File: src/rtl/calc_bcd_conv.sv
// calc_bcd_conv: sequential binary-to-BCD converter for the calculator display.
// Runs an iterative shift-add-3 (double dabble) conversion over WIDTH cycles
// and presents packed BCD digits, a display sign and a leading-zero blanking mask.
// The result registers bcd/sign/digit_en change only on the done pulse.
module calc_bcd_conv #(
    parameter int WIDTH  = 16,
    parameter int DIGITS = 5
) (
    input  logic                  clk,
    input  logic                  rst,
    input  logic                  start,
    input  logic [WIDTH-1:0]      bin,
    input  logic                  neg,
    output logic                  busy,
    output logic                  done,
    output logic [4*DIGITS-1:0]   bcd,
    output logic                  sign,
    output logic [DIGITS-1:0]     digit_en
);

    localparam int BW = 4 * DIGITS;
    localparam int CW = $clog2(WIDTH + 1);
    localparam logic [CW-1:0] LAST_CNT = CW'(WIDTH - 1);
    localparam logic [DIGITS-1:0] EN_RST = {{(DIGITS-1){1'b0}}, 1'b1};

    typedef enum logic [1:0] {
        IDLE = 2'd0,
        CONV = 2'd1,
        DONE = 2'd2
    } state_t;

    // Control state
    state_t          state_q, state_d;
    logic [CW-1:0]   cnt_q, cnt_d;

    // Conversion datapath: scratch BCD digits on top of the binary shift register
    logic [BW-1:0]    scratch_q, scratch_d;
    logic [WIDTH-1:0] shreg_q, shreg_d;
    logic             neg_q, neg_d;
    logic             nz_q, nz_d;

    // Registered outputs
    logic             busy_q, busy_d;
    logic             done_q, done_d;
    logic [BW-1:0]    bcd_q, bcd_d;
    logic             sign_q, sign_d;
    logic [DIGITS-1:0] en_q, en_d;

    // Helper signals
    logic [BW-1:0]     scratch_adj;
    logic [DIGITS-1:0] en_calc;
    logic              accept;

    // Add-3 correction: every scratch digit of 5 or more gets +3 before the shift.
    always_comb begin
        scratch_adj = scratch_q;
        for (int i = 0; i < DIGITS; i++) begin
            if (scratch_q[4*i +: 4] >= 4'd5) begin
                scratch_adj[4*i +: 4] = scratch_q[4*i +: 4] + 4'd3;
            end
        end
    end

    // Leading-zero blanking: a digit is lit if it or any more significant digit
    // is non-zero; the units digit is always lit.
    always_comb begin
        logic any_nz;
        any_nz  = 1'b0;
        en_calc = '0;
        for (int i = DIGITS - 1; i >= 0; i--) begin
            any_nz     = any_nz | (scratch_q[4*i +: 4] != 4'd0);
            en_calc[i] = any_nz;
        end
        en_calc[0] = 1'b1;
    end

    // A new request is taken in IDLE and also in DONE, allowing back-to-back runs.
    assign accept = start && ((state_q == IDLE) || (state_q == DONE));

    // Next-state and datapath update.
    always_comb begin
        // NOTE: every signal written here gets a default first, so no path can
        // leave one unassigned and infer a latch.
        state_d   = state_q;
        cnt_d     = cnt_q;
        scratch_d = scratch_q;
        shreg_d   = shreg_q;
        neg_d     = neg_q;
        nz_d      = nz_q;
        bcd_d     = bcd_q;
        sign_d    = sign_q;
        en_d      = en_q;
        done_d    = 1'b0;
        busy_d    = (state_q == CONV);

        case (state_q)
            IDLE: begin
                state_d = IDLE;
            end

            CONV: begin
                {scratch_d, shreg_d} = {scratch_adj, shreg_q} << 1;
                cnt_d                = cnt_q + CW'(1);
                if (cnt_q == LAST_CNT) begin
                    state_d = DONE;
                end
            end

            DONE: begin
                // Publish the finished conversion; -0 displays as plain 0.
                bcd_d   = scratch_q;
                sign_d  = neg_q & nz_q;
                en_d    = en_calc;
                done_d  = 1'b1;
                state_d = IDLE;
            end

            default: begin
                state_d = IDLE;
            end
        endcase

        // Load a new operand; overrides the DONE -> IDLE transition.
        if (accept) begin
            shreg_d   = bin;
            scratch_d = '0;
            neg_d     = neg;
            nz_d      = (bin != '0);
            cnt_d     = '0;
            state_d   = CONV;
        end
    end

    // State and output registers with synchronous reset; a reset mid-conversion
    // aborts it without a done pulse.
    always_ff @(posedge clk) begin
        // NOTE: sequential state uses non-blocking assignments so every register
        // samples the pre-edge values regardless of statement order.
        if (rst) begin
            state_q   <= IDLE;
            cnt_q     <= '0;
            scratch_q <= '0;
            shreg_q   <= '0;
            neg_q     <= 1'b0;
            nz_q      <= 1'b0;
            busy_q    <= 1'b0;
            done_q    <= 1'b0;
            bcd_q     <= '0;
            sign_q    <= 1'b0;
            en_q      <= EN_RST;
        end else begin
            state_q   <= state_d;
            cnt_q     <= cnt_d;
            scratch_q <= scratch_d;
            shreg_q   <= shreg_d;
            neg_q     <= neg_d;
            nz_q      <= nz_d;
            busy_q    <= busy_d;
            done_q    <= done_d;
            bcd_q     <= bcd_d;
            sign_q    <= sign_d;
            en_q      <= en_d;
        end
    end

    assign busy     = busy_q;
    assign done     = done_q;
    assign bcd      = bcd_q;
    assign sign     = sign_q;
    assign digit_en = en_q;

endmodule
File: config.mk
export PLATFORM = asap7
export DESIGN_NAME = calc_bcd_conv
export DESIGN_NICKNAME = d
export VERILOG_FILES = /design/src/rtl/calc_bcd_conv.sv
export SDC_FILE = /design/constraint.sdc
export NUM_CORES = 1
export LEC_CHECK = 0
export BUFFER_PORTS_ARGS = -buffer_cell BUFx2_ASAP7_75t_R
export CORE_ASPECT_RATIO = 0.7
export CORE_MARGIN = 1
export CORE_UTILIZATION = 40
export CORNER = TC
export DETAILED_ROUTE_END_ITERATION = 10
export RECOVER_POWER = 25
export SKIP_CTS_REPAIR_TIMING = 1
export SLEW_MARGIN = 20
export SYNTH_ARGS = -nofsm -noshare
export SYNTH_HDL_FRONTEND = slang
export SYNTH_SLANG_ARGS = --single-unit
export TNS_END_PERCENT = 100
File: constraint.sdc
# times in ps, capacitances in fF
create_clock -name clk -period 280 [get_ports clk]
set_input_delay 84 -clock clk [delete_from_list [all_inputs] [get_ports clk]]
set_output_delay 84 -clock clk [all_outputs]
set_load 2 [all_outputs]
==> impl_metrics.csv, run 1 <==
group,metric,value,unit
status,outcome,"completed",
drt,route.antenna.remaining_nets,0,
layout,fin_area,58.3,um^2
setup_path,timing.critical_path.from_type,"register",
clock_network,tritoncts,"built",
sta,layout_min_cycle_time,260,ps
setup_path,crit_arrival,311,ps
worst_hold_path,worstHoldPathType,"input port to register",
layout,drive_gt1_frac,0.332,
setup_path,crit_type,"register to register",
die,rows,34,
drt,drt-pass1-iter-count,2,
synth,ys_async_sr_fraction,0,
sta,worst_slew_pin_slew,136,ps
flow_run,maxCapViolCount,0,
setup_path,path_buf_inv,1,
die,dieWidth,15.6,um
die,effective_utilization_at_floorplan,0.416,
setup_path,sequence_of_cells_on_the_critical_path,"BUFx2, AND2x2, NAND2x1, OA211x2",
clock_network,clk_buf_depth,2,
clock_network,cts_num_sinks,72,
grt,grt_remaining_overflow,0,
synth,synth.yosys.seq_area_share,0.408,
placement,postPlaceCellArea,55.8,um^2
placement,placement.io_buffers,46,
setup_path,worst_r2r_path_depth,4,
synth,yosys_most_used_dff,"DFFHQNx1",
setup_path,crit_required,331,ps
sta,grt_setup_unrepaired,"no",
drt,drt_iter0_markers,125,
setup_path,timing.critical_path.depth,4,
synth,synthesis.area,51.5,um^2
die,die_area,179,um^2
drt,wl,1020,um
die,pin_count,48,
setup_path,critical_path.max_stage_delay,68,ps
synth,synthMostInstantiatedCell,"DFFHQNx1",
setup_path,r2r_setup_slack,20,ps
clock_network,cts_made_buffers,9,
worst_hold_path,whs_path_depth,2,
clock_network,clkLatencyLatePin,64,ps
sta,clock-skew-final,4.15,ps
layout,fill_cells,615,
die,core_area,124,um^2
layout,area_delta_synth_final,13.2,%
placement,routabilityCongestion,0.520,
synth,ys_top_cells_by_count,"DFFHQNx1 (72), INVx1 (43), AND3x1 (39)",
sta,layout_setup_ws,20.2,ps
clock_network,h-tree-depth,3,
sta,clock.fmax,3.85,GHz
layout,fin_util,0.470,
synth,syn-num-nets,420,
synth,largest_area_contributor_in_the_netlist,"DFFHQNx1",
power,power.leakage,0.0542,uW
layout,n_antenna_cell,0,
setup_path,crit_slowest_cell,"AND2x2",
synth,yosysUniqueCellTypes,25,
die,die_h,11.5,um
sta,setup_total_negative_slack,0,ps
grt,grt_pass1_wl,1640,um
sta,timing_hold_violations_final,0,
sta,final-setup-viol-count,0,
grt,grt_pass1_vias,3325,
synth,ys_warn_count,1,
drt,detailroute.via_count,3723,
synth,avg_synthesized_cell_area,0.129,um^2
power,irDropWorstVdd,4.08,mV
drt,drt_drc_violations_left,0,
sta,report.final.slew_viol_count,0,
synth,yosys-top-cells-area,"DFFHQNx1 (41%), AOI211x1 (7.1%), OA211x2 (6.8%)",
synth,synthCells,400,
placement,dp.final_hpwl,705,um
grt,grt_max_degree,42,
power,power_per_cell_area,12000,nW/um^2
grt,grt_util_all_layers,0.0707,
setup_path,timing.critical_path.to_type,"register",
setup_path,timing.critical_path.fanout_max,25,
placement,dp_worst_setup_slack,9.55,ps
clock_network,clock_root_buffer,"BUFx4",
synth,synth.ff_latch_count,72,
setup_path,critical-path-top-delay-family,"simple AND/OR/NAND/NOR gates",
sta,final_period_util,0.928,
drt,routed_length_per_instance,2.00,um
drt,drt-vias-per-instance,7.29,
synth,synth.top_cell.area_share,0.408,
layout,nets,458,
sta,worst_slew_margin_rel,0.575,
clock_network,cts.reportedPaths.clkPinSlew,25,ps
-- state kept, by name, summed over array words and instances, names as in the netlist --
signal,count
sign,1
neg_q,1
busy,1
scratch_q,20
digit_en,4
shreg_q,16
state_q,2
nz_q,1
cnt_q,5
done,1
bcd,20
-- cells by family after synthesis --
group,count (synthesis),synth area share
buffers and inverters,78,0.0869
XOR/XNOR,3,0.00934
AO/OA/AOI/OAI,118,0.272
AND/OR/NAND/NOR,128,0.223
other,1,0.000849
flip-flops,72,0.408
-- path summary, 6_finish.rpt --
check,start,end
worst max-delay path,state_q[0]$_SDFFE_PP0P_,bcd[10]$_SDFFE_PP0P_
worst min-delay path,rst,sign$_SDFFE_PP0P_
worst max register to register,state_q[0]$_SDFFE_PP0P_,bcd[10]$_SDFFE_PP0P_
worst min register to register,digit_en[4]$_SDFFE_PP0P_,digit_en[4]$_SDFFE_PP0P_
-- area by class of cell --
cell class	instances	area [um^2]	area share
Multi-Input combinational cell	249	26.0	0.446
Sequential cell	72	21.0	0.360
Inverter	43	1.88	0.0323
Tie cell	1	0.0437	0.000751
Clock inverter	2	0.219	0.00375
Timing Repair Buffer	62	4.77	0.0818
Clock buffer	14	2.41	0.0413
Tap cell	68	1.98	0.0340
-- report_power, final --
part / total [uW] / internal (uW) / switching [uW] / leakage (uW)
registers: 325 / 316 / 9.42 / 0.0159
logic: 77.5 / 34.1 / 43.3 / 0.0346
clock network: 296 / 178 / 118 / 0.00371
-- layer usage --
layer / wire, um / global-route usage / vias to the layer above
M7: 0 / 0 / -
M6: 0 / 0 / 0
M5: 35 / 0.0211 / 0
M4: 77 / 0.0246 / 36
M3: 428 / 0.117 / 185
M2: 479 / 0.186 / 2035
M1: - / - / 1467
-- cells in the final DEF, fill, tap and decap left out --
master / n
TIEHIx1: 1
OR4x1: 7
AND4x1: 3
OA21x2: 23
BUFx4: 9
BUFx6f: 2
OAI21x1: 2
AND3x1: 39
DFFHQNx1: 72
AO21x1: 28
OR5x1: 3
AOI211x1: 21
AND2x2: 9
BUFx2: 53
INVx6: 1
NOR2x1: 7
OR2x2: 4
INVx5: 1
INVx1: 43
XOR2x2: 1
BUFx3: 7
OR3x1: 19
OA211x2: 30
NAND2x1: 35
AND5x1: 2
XNOR2x2: 2
BUFx24: 2
AOI21x1: 11
AO32x1: 1
AOI221x1: 2
BUFx10: 3
-- per-stage QoR --
| step | std cells | hold WS [ps] | power (uW) |
|---|---|---|---|
| final | 511 | 41.2 | 699 |
| after detailed placement | 495 | 59.2 | 417 |
| after global routing | 511 | 37.6 | 718 |
| after CTS | 511 | 38.4 | 704 |
| after floorplan | 400 | 56.6 | 403 |
| after global placement | 495 | 59.3 | 417 |
Note: power is estimated with default switching activity, not from simulation.
==> inputs of run 2 (changes only) <==
Clock period 280 ps to 300 ps, I/O delays scaled along.
==> run 2 against run 1 <==
Against the previous run: hold slack improved by 3.8 ps; final cell count shrank 1.2%; clock power is 17% lower; register-to-register slack better by 18 ps; sequential power down 6.5%; highest routed layer unchanged; clock skew shrank 0.13 ps; utilization is 0.62 points lower; combinational power decreased by 8.1%; setup slack improved by 18 ps; largest cell class unchanged; cell area is 1.3% lower; critical path depth rose by 1; die area stayed put.
==> impl_metrics.csv, run 2 (same netlist as run 1, synthesis figures left out) <==
group,metric,value,unit
drt,wl_m3,421,um
drt,route.antenna.remaining_nets,0,
drt,m4RoutedLength,71,um
flow_run,maxCapViolCount,0,
worst_hold_path,worstHoldPathType,"input port to register",
sta,report.final.slew_viol_count,0,
clock_network,clock_root_buffer,"BUFx4",
sta,final-setup-viol-count,0,
setup_path,timing.critical_path.fanout_max,29,
layout,layout_common_cells,"DFFHQNx1 (72), BUFx2 (51), INVx1 (43)",
drt,drt-pass1-iter-count,3,
die,effective_utilization_at_floorplan,0.416,
drt,wl,1040,um
layout,drive_gt1_frac,0.323,
layout,most_common_library_cell_in_the_layout_ignoring_fill_and_taps,"DFFHQNx1",
sta,final_period_util,0.872,
layout,fin_area,57.5,um^2
grt,grt_util_all_layers,0.0722,
setup_path,timing.critical_path.to_type,"register",
layout,nets,453,
clock_network,cts_made_buffers,9,
drt,detailroute.via_count,3641,
power,irDropWorstVdd,2.51,mV
die,pin_count,48,
die,rows,34,
clock_network,clk_buf_depth,2,
clock_network,h-tree-depth,3,
clock_network,clkLatencyLatePin,64,ps
sta,grt_setup_unrepaired,"no",
sta,timing_hold_violations_final,0,
layout,fill_cells,657,
status,outcome,"completed",
die,core_area,124,um^2
power,power_per_cell_area,10800,nW/um^2
clock_network,cts_num_sinks,72,
drt,routed_length_per_instance,2.05,um
setup_path,crit_required,360,ps
sta,setup_total_negative_slack,0,ps
die,die_area,179,um^2
layout,area_delta_synth_final,11.7,%
drt,drt-vias-per-instance,7.21,
placement,routabilityCongestion,0.521,
drt,drt_iter0_markers,113,
setup_path,crit_arrival,321,ps
clock_network,cts.reportedPaths.clkPinSlew,25,ps
sta,clock-skew-final,4.02,ps
die,dieWidth,15.6,um
grt,grt_remaining_overflow,0,
placement,dp.final_hpwl,698,um
sta,worst_slew_pin_slew,110,ps
power,power.leakage,0.0529,uW
grt,grt_max_degree,42,
layout,multi_input_area,26.0,um^2
layout,n_antenna_cell,0,
grt,grt_pass1_wl,1670,um
sta,clock.fmax,3.82,GHz
grt,grt_pass1_vias,3379,
drt,detail_route.wirelength.m2,502,um
setup_path,timing.critical_path.from_type,"register",
sta,worst_slew_margin_rel,0.655,
placement,placement.io_buffers,46,
clock_network,tritoncts,"built",
sta,layout_min_cycle_time,262,ps
die,die_h,11.5,um
placement,postPlaceCellArea,55.3,um^2
drt,drt_drc_violations_left,0,
layout,final-seq-area,21.0,um^2
setup_path,crit_type,"register to register",
## run 2: final cells by class
class	instances	area share
Timing Repair Buffer	57	0.0761
Clock buffer	13	0.0360
Tap cell	68	0.0345
Multi-Input combinational cell	249	0.452
Sequential cell	72	0.365
Clock inverter	2	0.00304
Inverter	43	0.0327
Tie cell	1	0.000761
## run 2: path summary, 6_finish.rpt
kind                            start                       end  slack, ps  cells after the start
max           state_q[1]$_SDFFE_PP0P_  shreg_q[12]$_SDFFE_PP0P_         38                      5
min                               rst         sign$_SDFFE_PP0P_         45                      2
max reg2reg   state_q[1]$_SDFFE_PP0P_  shreg_q[12]$_SDFFE_PP0P_         38                      5
min reg2reg  digit_en[4]$_SDFFE_PP0P_  digit_en[4]$_SDFFE_PP0P_         60                      1
## run 2: layer usage
layer / vias up / share of wire / GRT usage
M6: 0 / 0 / 0
M2: 1996 / 0.48 / 0.192
M1: 1456 / - / -
M5: 0 / 0.039 / 0.0250
M4: 44 / 0.069 / 0.0270
M3: 145 / 0.41 / 0.114
M7: - / 0 / 0
## run 2: critical path: stages (launching register included)
cell and delay, ps:
DFFHQNx1 56, BUFx3 45, NAND2x1 26, BUFx2 57, AOI211x1 36, OA21x2 32
## run 2: metrics by stage
| stage | utilization | worst slack (ps) | hold WS (ps) | std cells | total power [uW] |
|---|---|---|---|---|---|
| detailed placement | 0.446 | 23.6 | 58.7 | 490 | 387 |
| floorplan | - | 45.7 | 56.6 | 400 | 376 |
| finish | 0.464 | 38.4 | 45.1 | 505 | 622 |
| global route | 0.464 | 27.4 | 43.8 | 505 | 639 |
| CTS | 0.464 | 47.3 | 43.4 | 505 | 625 |
| global placement | 0.446 | 25.8 | 59.2 | 490 | 387 |
## run 2: power by group
| part | leakage (uW) | switching (uW) | internal [uW] | total, uW |
|---|---|---|---|---|
| logic | 0.0339 | 40.1 | 31.1 | 71.2 |
| clock network | 0.00309 | 106 | 141 | 247 |
| registers | 0.0159 | 9.24 | 295 | 304 |
| total | 0.0529 | 156 | 466 | 622 |
